File: src/rtl/data_sync_pkg.sv
// Shared definitions for the DATA_SYNC channel and its source-side scheduler.
// State encoding, sizing helper and common default widths.
package data_sync_pkg;

  localparam int DATA_WIDTH_DEF = 8;
  localparam int NUM_STAGES_DEF = 2;

  typedef enum logic [1:0] {
    IDLE = 2'd0,
    LOAD = 2'd1,
    HOLD = 2'd2,
    GAP  = 2'd3
  } tx_state_e;

  function automatic int clog2(input int v);
    int r;
    r = 0;
    while ((1 << r) < v) r++;
    return r;
  endfunction

endpackage

File: src/rtl/data_sync_tx_arbiter_rr.sv
// Round-robin winner select with a registered rotating pointer.
// Scan order is ptr, ptr+1, ... wrapping at NUM_REQ.
module rr_arbiter
  import data_sync_pkg::*;
#(
  parameter int NUM_REQ = 4,
  parameter int IW      = 2
) (
  input  logic               CLK,
  input  logic               RST,
  input  logic [NUM_REQ-1:0] req,
  input  logic               upd,
  output logic [IW-1:0]      win,
  output logic               any
);

  logic [IW-1:0] ptr;
  int            j;

  assign any = |req;

  // Walk offsets high to low so the lowest offset from ptr wins.
  always_comb begin
    win = '0;
    j   = 0;
    for (int i = NUM_REQ - 1; i >= 0; i--) begin
      j = int'(ptr) + i;
      if (j >= NUM_REQ) j = j - NUM_REQ;
      if (req[j]) win = IW'(j);
    end
  end

  always_ff @(posedge CLK) begin
    if (RST) begin
      ptr <= '0;
    end else if (upd) begin
      ptr <= (int'(win) == NUM_REQ - 1) ? '0 : win + 1'b1;
    end
  end

endmodule

File: src/rtl/data_sync_tx_arbiter.sv
// Source-side scheduler sharing one DATA_SYNC channel between requesters.
// Registers the winner's word, then a fixed enable hold and low gap.
module data_sync_tx_arbiter
  import data_sync_pkg::*;
#(
  parameter int NUM_REQ     = 4,
  parameter int DATA_WIDTH  = DATA_WIDTH_DEF,
  parameter int HOLD_CYCLES = 4,
  parameter int GAP_CYCLES  = 2,
  localparam int IW = (clog2(NUM_REQ) < 1) ? 1 : clog2(NUM_REQ)
) (
  input  logic                          CLK,
  input  logic                          RST,
  input  logic [NUM_REQ-1:0]            req,
  input  logic [NUM_REQ*DATA_WIDTH-1:0] req_data,
  output logic [NUM_REQ-1:0]            req_ack,
  output logic [IW-1:0]                 grant_id,
  output logic                          busy,
  output logic [DATA_WIDTH-1:0]         unsync_bus,
  output logic                          bus_enable
);

  localparam int MX =
    (HOLD_CYCLES > GAP_CYCLES) ? HOLD_CYCLES : GAP_CYCLES;
  localparam int CW = clog2(MX + 1);

  if (NUM_REQ < 2 || HOLD_CYCLES < 1 || GAP_CYCLES < 1) begin : g_chk
    $error("data_sync_tx_arbiter: illegal parameters");
  end

  tx_state_e             state, state_n;
  logic [CW-1:0]         cnt, cnt_n;
  logic [DATA_WIDTH-1:0] bus_n;
  logic                  en_n, busy_n;
  logic [NUM_REQ-1:0]    ack_n;
  logic [IW-1:0]         gid_n;
  logic [IW-1:0]         win;
  logic                  any, upd;

  rr_arbiter #(
    .NUM_REQ (NUM_REQ),
    .IW      (IW)
  ) u_rr (
    .CLK (CLK),
    .RST (RST),
    .req (req),
    .upd (upd),
    .win (win),
    .any (any)
  );

  always_comb begin
    state_n = state;
    cnt_n   = cnt;
    bus_n   = unsync_bus;
    en_n    = bus_enable;
    ack_n   = '0;
    gid_n   = grant_id;
    busy_n  = busy;
    upd     = 1'b0;
    unique case (state)
      IDLE: begin
        if (any) begin
          state_n = LOAD;
          bus_n   = req_data[int'(win)*DATA_WIDTH +: DATA_WIDTH];
          gid_n   = win;
          ack_n   = NUM_REQ'(1) << win;
          busy_n  = 1'b1;
          upd     = 1'b1;
        end
      end
      LOAD: begin
        en_n    = 1'b1;
        cnt_n   = CW'(HOLD_CYCLES - 1);
        state_n = HOLD;
      end
      HOLD: begin
        if (cnt == '0) begin
          en_n    = 1'b0;
          cnt_n   = CW'(GAP_CYCLES - 1);
          state_n = GAP;
        end else begin
          cnt_n = cnt - 1'b1;
        end
      end
      GAP: begin
        if (cnt != '0) begin
          cnt_n = cnt - 1'b1;
        end else if (any) begin
          state_n = LOAD;
          bus_n   = req_data[int'(win)*DATA_WIDTH +: DATA_WIDTH];
          gid_n   = win;
          ack_n   = NUM_REQ'(1) << win;
          busy_n  = 1'b1;
          upd     = 1'b1;
        end else begin
          state_n = IDLE;
          busy_n  = 1'b0;
        end
      end
      default: state_n = IDLE;
    endcase
  end

  always_ff @(posedge CLK) begin
    if (RST) begin
      state      <= IDLE;
      cnt        <= '0;
      unsync_bus <= '0;
      bus_enable <= 1'b0;
      req_ack    <= '0;
      grant_id   <= '0;
      busy       <= 1'b0;
    end else begin
      state      <= state_n;
      cnt        <= cnt_n;
      unsync_bus <= bus_n;
      bus_enable <= en_n;
      req_ack    <= ack_n;
      grant_id   <= gid_n;
      busy       <= busy_n;
    end
  end

endmodule
File: config.mk
export PLATFORM = asap7
export DESIGN_NAME = data_sync_tx_arbiter
export DESIGN_NICKNAME = d
export VERILOG_FILES = /design/src/rtl/data_sync_pkg.sv /design/src/rtl/data_sync_tx_arbiter_rr.sv /design/src/rtl/data_sync_tx_arbiter.sv
export SDC_FILE = /design/constraint.sdc
export NUM_CORES = 1
export LEC_CHECK = 0
export BUFFER_PORTS_ARGS = -buffer_cell BUFx2_ASAP7_75t_R
export CORE_ASPECT_RATIO = 2
export CORE_MARGIN = 1
export CORE_UTILIZATION = 40
export CORNER = BC
export DETAILED_ROUTE_END_ITERATION = 16
export PLACE_DENSITY_LB_ADDON = 0.2
export SYNTH_ARGS = -nofsm -noshare
export SYNTH_HDL_FRONTEND = slang
export SYNTH_SLANG_ARGS = --single-unit
File: constraint.sdc
# times in ps, capacitances in fF
create_clock -name CLK -period 570 [get_ports CLK]
set_input_delay 114 -clock CLK [delete_from_list [all_inputs] [get_ports CLK]]
set_output_delay 114 -clock CLK [all_outputs]
set_load 5 [all_outputs]
==> results of run 1 <==
[worst paths after layout]
| check | cells after the start | end | start |
|---|---|---|---|
| setup / recovery | 6 | u_rr.ptr[1] | req[1] |
| hold / removal | 1 | grant_id[1] | grant_id[1] |
| setup reg to reg | 5 | u_rr.ptr[1] | u_rr.ptr[1] |
| hold reg to reg | 1 | grant_id[1] | grant_id[1] |
[flip-flops by register name, summed over array words and instances, names as in the netlist]
name	flops
grant_id	2
state	2
busy	1
req_ack	4
unsync_bus	8
u_rr.ptr	2
cnt	3
bus_enable	1
[Yosys cell counts (2+ instances only)]
cell	count	share of area [%]
BUFx2	7	2.1
OR3x1	2	0.72
DFFHQNx1	23	28
AO21x2	2	0.84
BUFx6f	3	1.8
AO222x2	8	5.7
OA211x2	13	6.2
INVx1	24	4.3
AND3x1	15	5.4
OA21x2	7	2.9
NAND2x1	8	2.9
OAI21x1	10	4.8
AO21x1	11	3.9
AO221x1	2	1.2
AND4x1	8	3.4
OR4x1	9	3.8
BUFx3	2	0.72
NOR2x1	11	3.9
AOI221x1	8	6.7
AND2x2	19	6.8
[logic make-up (layout without fill, tap and decap cells)]
| logic type | Yosys count | count (layout) |
|---|---|---|
| and+or+nand+nor | 74 | 74 |
| buffers and inverters | 38 | 82 |
| AOI/OAI and AO/OA | 64 | 64 |
| DFF | 23 | 23 |
| xor gates and xnor gates | 1 | 1 |
[layer usage]
metal / track usage [%] / share of wire (%) / up-vias
M5: 2.57 / 4.5 / 0
M3: 15.8 / 55 / 92
M1: - / - / 824
M7: 0 / 0 / -
M4: 1.53 / 6.6 / 30
M6: 0 / 0 / 0
M2: 12.5 / 33 / 1040
[cell usage in the layout (no fill, tap or decap), drive strengths merged]
master / instances
OR2: 1
NOR2: 11
DFFHQN: 23
AND2: 19
INV: 25
OR3: 2
OA211: 13
AO22: 1
OA21: 7
AO21: 13
AO222: 8
AND3: 16
AO221: 2
BUF: 57
AOI221: 8
AOI21: 1
XNOR2: 1
AND4: 8
NAND2: 8
AOI211: 1
OAI21: 10
OR4: 9
[cell type report]
| class | instances | area [um^2] | share of cell area [%] |
|---|---|---|---|
| Timing Repair Buffer | 53 | 3.86 | 13.0 |
| Sequential cell | 23 | 6.71 | 22.6 |
| Tap cell | 80 | 2.33 | 7.85 |
| Clock buffer | 4 | 0.379 | 1.28 |
| Multi-Input combinational cell | 139 | 15.3 | 51.5 |
| Inverter | 25 | 1.11 | 3.73 |
[power by group]
| group | switching, uW | internal [uW] | total [uW] | leakage [uW] |
|---|---|---|---|---|
| logic | 63.8 | 52.2 | 116 | 0.0129 |
| registers | 13.8 | 80.2 | 94.0 | 0.00371 |
| clock network | 19.0 | 15.0 | 33.9 | 0.000272 |
[per-stage QoR]
step	hold slack (ps)	instance area [um^2]
finish	35.0	29.7
global route	37.2	29.7
CTS	35.3	29.7
detailed placement	35.1	29.3
global placement	35.0	29.3
floorplan	34.1	24.4
[worst max-delay path: cells and delay by family]
| kind | cells | cell delay, ps |
|---|---|---|
| AOI/OAI and AO/OA | 3 | 111 |
| xor gates and xnor gates | 1 | 34 |
| buffers and inverters | 2 | 47 |
==> flow_summary.json, run 1 <==
{
  "worstPathRequired_ps": 610,
  "die_w_um": 7.52,
  "holdBufCountCts": 0,
  "finish.utilization_pct": 50.4,
  "grtUsageTotal_pct": 6.77,
  "grt_pass1_wl_um": 876,
  "cpPeakStageDelay_ps": 56,
  "area_delta_synth_final_pct": 21.9,
  "rsz0062_at_grt": "false",
  "root_buffer": "BUFx4",
  "outcome": "complete, no violations",
  "final_nets": 283,
  "cts_tree": "done",
  "max-cap-violations": 0,
  "synth-xor-area-share_pct": 0.658,
  "yosys_most_used_dff": "DFFHQNx1",
  "final_hold_viol_count": 0,
  "dp_hpwl_um": 427,
  "fill_cells": 347,
  "fin_setup_tns_ps": 0,
  "ant_nets": 0,
  "synth_comb_area_leader": "compound AO/OA/AOI/OAI gates",
  "drv_slew": 0,
  "ff2ff_setup_slack_ps": 346,
  "synth-adder-area-share_pct": 0,
  "seq_area_frac_synth_pct": 27.5,
  "synth_seq_cells": 23,
  "leakagePower_uw": 0.0169,
  "die_area_um2": 98.0,
  "routed_wl_um": 532,
  "avgSynthCellArea_um2": 0.122,
  "clkSinkCount": 23,
  "clock_latency_ps": 41,
  "antennaDiodeCount": 0,
  "clk_path_buf_depth": 2,
  "worst_slack_ps": 297,
  "grt_pass1_vias": 1973,
  "cts_buffers": 3,
  "path_cells": "BUFx2 -> INVx1 -> AO21x2 -> AO221x1 -> XNOR2x2 -> OA211x2",
  "synthCells": 200,
  "ios": 54,
  "route.detailed.wl_per_inst_um": 1.64,
  "power_density_nw_per_um2": 8210,
  "dp.cells": 320,
  "m2_length_um": 177,
  "endpoint_kind": "register",
  "io_buffers": 53,
  "drc": 0,
  "finClkSkew_ps": 2.29,
  "start_kind": "primary input",
  "fmax_mhz": 3670,
  "relSlewSlack_pct": 63.5,
  "setup_violations": 0,
  "synthSimpleGateAreaFrac_pct": 28.1,
  "synth_area_um2": 24.4,
  "first_pass_iters": 3,
  "wl_m3_um": 295,
  "finalCriticalPeriod_ps": 273,
  "synth_nets": 238,
  "overflow": 0,
  "instances_no_fill": 324,
  "min_period_over_period_pct": 47.8,
  "gp_congestion": 0.521,
  "die_h_um": 13.0,
  "vias": 1986,
  "async_flop_share_pct": 0,
  "wl_m4_um": 35,
  "peakVddDrop_v": 0.00318,
  "cp.arrival_ps": 312,
  "cts_setup_buffers": 0,
  "synth-compound-area-share_pct": 34.1,
  "grt_max_degree": 29,
  "post-place-ws_ps": 250,
  "drive_above_1_share_pct": 45.1,
  "cts.clk_slew.worst_paths_ps": 19,
  "fp-row-count": 40,
  "tightestPinTransition_ps": 117,
  "htreeDepth": 1,
  "synthDistinctLibCells": 28,
  "critical_path_class": "primary input to register",
  "finalPower_uw": 244,
  "core_um2": 58.9,
  "drt-vias-per-instance": 6.13,
  "ys.warnings.count": 1,
  "drt_first_iter_violations": 92,
  "cts_resized": 0,
  "start_util_pct": 41.4,
  "hold_class": "register to register",
  "path_max_fanout": 17,
  "slowest_stage": "AO221x1"
}
(Power assumes the default switching activity.)
==> inputs of run 2 (changes only) <==
- ABC_AREA: not set -> 1
- clock period: 570 -> 285 ps (I/O delays scaled with it)
==> flow_summary.json, run 2 <==
{
  "outcome": "complete, no violations",
  "final_nets": 316,
  "critical_path_class": "register to register",
  "grt_pass1_vias": 2074,
  "worstPathRequired_ps": 315,
  "min_period_over_period_pct": 90.3,
  "holdBufCountCts": 0,
  "root_buffer": "BUFx4",
  "hold_class": "primary input to register",
  "yosysTopAreaCell": "DFFHQNx1",
  "cts_tree": "done",
  "postPlaceCellArea_um2": 31.5,
  "clkSinkCount": 23,
  "synth_nets": 256,
  "power_density_nw_per_um2": 33000,
  "regMostFlops": "unsync_bus",
  "finClkSkew_ps": 2.21,
  "seq_area_frac_synth_pct": 26.5,
  "synth_area_leaders": "DFFHQNx1 27%, NAND2x1 11%, AOI21x1 8.3%",
  "vias": 1902,
  "largest_register_ffs": 8,
  "synthSimpleGateAreaFrac_pct": 36.6,
  "cts_resized": 0,
  "relSlewSlack_pct": 80.2,
  "cts.clk_slew.worst_paths_ps": 19,
  "route.detailed.wl_per_inst_um": 1.42,
  "peakVddDrop_v": 0.0126,
  "die_area_um2": 101,
  "dp_hpwl_um": 454,
  "start_util_pct": 41.1,
  "final_cell_mix": "54 x BUFx2, 33 x INVx1, 32 x NAND2x1",
  "grt_max_degree": 13,
  "fin_setup_tns_ps": 0,
  "synthCells": 218,
  "ys.warnings.count": 1,
  "rsz0062_at_grt": "false",
  "final_cell_area_um2": 31.9,
  "io_buffers": 53,
  "core_um2": 61.6,
  "top_regs": "unsync_bus x8, req_ack x4, cnt x3",
  "gp_congestion": 0.489,
  "tightestPinTransition_ps": 63.4,
  "async_flop_share_pct": 0,
  "synth_seq_cells": 23,
  "reg2reg_depth": 11,
  "clock_latency_ps": 40,
  "synthDistinctLibCells": 25,
  "finalCriticalPeriod_ps": 257,
  "drv_slew": 0,
  "drive_above_1_share_pct": 37.5,
  "synthMostInstantiatedCell": "INVx1",
  "synth.top_cells.by_count": "33 x INVx1, 32 x NAND2x1, 24 x NOR2x1",
  "clk_path_buf_depth": 2,
  "fmax_mhz": 3880,
  "overflow": 0,
  "yosysTopAreaCellShare_pct": 26.5,
  "fill_cells": 391,
  "ant_nets": 0,
  "area_delta_synth_final_pct": 26.0,
  "drt-vias-per-instance": 5.30,
  "cp.arrival_ps": 288,
  "start_kind": "register",
  "setup_violations": 0,
  "finalPower_uw": 1050,
  "antennaDiodeCount": 0,
  "htreeDepth": 1,
  "ios": 54,
  "synth-xor-area-share_pct": 1.96,
  "grtUsageTotal_pct": 6.52,
  "avgSynthCellArea_um2": 0.116,
  "finish.utilization_pct": 51.8,
  "path_max_fanout": 8,
  "die_w_um": 7.62,
  "fp-row-count": 41,
  "cts_setup_buffers": 0,
  "final_hold_viol_count": 0,
  "grt_pass1_wl_um": 868,
  "first_pass_iters": 3,
  "synth-compound-area-share_pct": 25.8,
  "min_path_cells": 3,
  "synth-adder-area-share_pct": 0,
  "endpoint_kind": "register",
  "synth_area_um2": 25.3,
  "synth_comb_area_leader": "simple AND/OR/NAND/NOR gates",
  "drt_first_iter_violations": 25,
  "die_h_um": 13.2,
  "leakagePower_uw": 0.0189,
  "yosys_most_used_dff": "DFFHQNx1",
  "max-cap-violations": 0,
  "drc": 0,
  "mostFrequentLayoutCell": "BUFx2",
  "routed_wl_um": 511,
  "cts_buffers": 3
}
[run 2: cell types whose count changed after synthesis, sizes merged, moves of 10 or more]
cell / delta
NAND2: +28
NOR2: +18
OA211: -10
AOI21: +17
INV: +11
[run 2: per-layer routing]
| layer | routed length, um | vias up | part of all wire [%] | global-route usage, % |
|---|---|---|---|---|
| M1 | - | 810 | - | - |
| M2 | 159 | 967 | 31 | 11.2 |
| M3 | 285 | 87 | 56 | 15.1 |
| M4 | 31 | 38 | 6.1 | 2.04 |
| M5 | 34 | 0 | 6.7 | 2.92 |
| M6 | 0 | 0 | 0 | 0 |
| M7 | 0 | - | 0 | 0 |
[run 2: kinds of logic after synthesis]
| kind of cell | Yosys count |
|---|---|
| DFF | 23 |
| xor gates and xnor gates | 3 |
| and+or+nand+nor | 93 |
| buffers and inverters | 41 |
| AOI/OAI and AO/OA | 58 |
[run 2: worst paths after layout]
check             endpoint   startpoint  slack (ps)
min          unsync_bus[0]  req_data[8]          30
max reg2reg  unsync_bus[4]  u_rr.ptr[0]          28
min reg2reg     bus_enable   bus_enable          46
max          unsync_bus[4]  u_rr.ptr[0]          28
[run 2: layout make-up]
class                           count  area [um^2]  area share [%]
Clock buffer                        4        0.379            1.19
Inverter                           36         1.65            5.17
Multi-Input combinational cell    154         16.3            51.1
Sequential cell                    23         6.71            21.0
Tap cell                           82         2.39            7.50
Timing Repair Buffer               60         4.48            14.0
[run 2: through the flow]
step | hold WS, ps | setup slack, ps | cells
floorplan | 44.2 | 52.8 | 218
global placement | 45.1 | 31.8 | 355
detailed placement | 45.4 | 27.8 | 355
CTS | 29.4 | 26.8 | 359
global route | 29.1 | 15.2 | 359
finish | 29.6 | 27.6 | 359
[run 2: worst max-delay path, cell delays in order (launching register included)]
cell      delay [ps]
DFFHQNx1          64
BUFx3             32
NAND2x2            9
NAND2x2           13
NOR2x1            10
NAND2x1           10
NAND2x1            8
AOI21x1           26
OAI21x1           29
NOR2x2            20
NAND2x1           10
NAND3x1           14
[run 2: power breakdown]
group          internal [uW]  switching (uW)  leakage (uW)
logic                    284             459        0.0149
registers                202            38.2       0.00372
clock network           29.9            37.1      0.000272
==> inputs of run 3 (changes only) <==
- MAX_ROUTING_LAYER: not set -> M5
- RECOVER_POWER: not set -> 100
==> flow_summary.json, run 3 (synthesized netlist as in run 2, its figures left out) <==
{
  "fill_cells": 371,
  "ant_nets": 0,
  "drt-vias-per-instance": 5.33,
  "start_util_pct": 41.1,
  "worstPathRequired_ps": 316,
  "holdBufCountCts": 0,
  "grt_pass1_wl_um": 855,
  "wl_m3_um": 298,
  "slowest_stage": "DFFHQNx1",
  "path_max_fanout": 9,
  "crit_end": "unsync_bus[2]",
  "final_cell_mix": "55 x BUFx2, 33 x INVx1, 32 x NAND2x1",
  "top_layer": "M5",
  "drive_above_1_share_pct": 36.6,
  "antennaDiodeCount": 0,
  "tightestPinTransition_ps": 81.0,
  "rsz0062_at_grt": "false",
  "core_um2": 61.6,
  "drc": 0,
  "ff2ff_setup_slack_ps": 22,
  "final_cell_area_um2": 31.7,
  "finClkSkew_ps": 1.80,
  "r2r-end": "unsync_bus[2]",
  "final_nets": 315,
  "finish.utilization_pct": 51.4,
  "cp-startpoint": "u_rr.ptr[0]",
  "seqPwrFrac_pct": 23.5,
  "relSlewSlack_pct": 74.7,
  "path_cells": "BUFx2 -> NAND2x2 -> NAND2x2 -> NOR2x2 -> NOR2x1 -> NAND2x1 -> AOI21x1 -> NOR2x1 -> OAI21x1 -> NAND3x1",
  "r2r-start": "u_rr.ptr[0]",
  "m2_length_um": 165,
  "peakVddDrop_v": 0.0127,
  "route.detailed.wl_per_inst_um": 1.44,
  "min_period_over_period_pct": 92.3,
  "drt_first_iter_violations": 35,
  "vias": 1909,
  "clk_path_buf_depth": 2,
  "outcome": "complete, no violations",
  "grtUsageTotal_pct": 8.43,
  "cts_tree": "done",
  "critical_path_class": "register to register",
  "regMostFlops": "unsync_bus",
  "power_density_nw_per_um2": 32900,
  "overflow": 0,
  "p_sw_uw": 531,
  "clock_latency_ps": 40,
  "final_hold_viol_count": 0,
  "hold_class": "primary input to register",
  "area_delta_synth_final_pct": 25.1,
  "cts_buffers": 3,
  "cpPeakStageDelay_ps": 62,
  "cts_resized": 0,
  "grt_pass1_vias": 1950,
  "die_h_um": 13.2,
  "cts.clk_slew.worst_paths_ps": 19,
  "cts_setup_buffers": 0,
  "start_kind": "register",
  "leakagePower_uw": 0.0187,
  "routed_wl_um": 517,
  "clkPwrFrac_pct": 6.5,
  "finalCriticalPeriod_ps": 263,
  "gp_congestion": 0.523,
  "cp.arrival_ps": 294,
  "clkSinkCount": 23,
  "switching_share_pct": 50.9,
  "dp_hpwl_um": 454,
  "first_pass_iters": 2,
  "wl_m4_um": 25,
  "die_area_um2": 101,
  "postPlaceCellArea_um2": 31.4,
  "p_int_uw": 512,
  "combPwrFrac_pct": 70.0,
  "drv_slew": 0,
  "largest_register_ffs": 8,
  "fmax_mhz": 3800,
  "fin_setup_tns_ps": 0,
  "top_regs": "unsync_bus x8, req_ack x4, cnt x3",
  "endpoint_kind": "register",
  "root_buffer": "BUFx4",
  "mostFrequentLayoutCell": "BUFx2",
  "setup_violations": 0,
  "die_w_um": 7.62,
  "io_buffers": 53,
  "grt_max_degree": 13,
  "reg2reg_depth": 10,
  "ios": 54,
  "htreeDepth": 1,
  "max-cap-violations": 0,
  "fp-row-count": 41
}
## run 3: final cells by class
cell class | instances | area, um^2 | share of cell area (%)
clock buffer | 4 | 0.379 | 1.20
inverter | 36 | 1.65 | 5.20
multi-input combinational | 154 | 16.2 | 51.0
sequential | 23 | 6.71 | 21.2
tap | 82 | 2.39 | 7.55
timing repair buffer | 59 | 4.37 | 13.8
## run 3: routing by layer
metal | vias to the layer above | GRT usage (%)
M4 | 37 | 1.27
M3 | 81 | 15.1
M6 | 0 | -
M7 | - | -
M1 | 809 | -
M5 | 0 | 2.64
M2 | 982 | 12.0
## run 3: power groups by stage
stage | clock network (uW) | logic, uW | registers, uW
CTS | 68.8 | 745 | 246
floorplan | 0 | 657 | 233
global placement | 0 | 742 | 251
finish | 67.6 | 730 | 245
detailed placement | 0 | 743 | 251
global route | 71.0 | 769 | 249
## run 3: critical path: cells and delay by family (launching register included)
kind	cells	cell delay, ps
AO/OA/AOI/OAI	2	38
AND/OR/NAND/NOR	7	110
buffers and inverters	1	38
flip-flops	1	62
## run 3: stage by stage
stage,hold slack [ps],instances,setup slack [ps],total power [uW]
floorplan,44.2,218,52.8,890
global placement,45.2,354,31.1,993
detailed placement,44.9,354,28.3,994
CTS,29.3,358,28.0,1060
global route,30.4,358,8.90,1090
finish,29.1,358,22.0,1040
## run 3: how the worst min path moves through the flow
stage                startpoint       endpoint  cells past startpoint  slack (ps)
global route        req_data[8]  unsync_bus[0]                      3          30
CTS                 req_data[8]  unsync_bus[0]                      3          29
detailed placement  grant_id[1]    grant_id[1]                      2          45
global placement    grant_id[1]    grant_id[1]                      2          45
floorplan            bus_enable     bus_enable                      2          44
finish              req_data[8]  unsync_bus[0]                      3          29
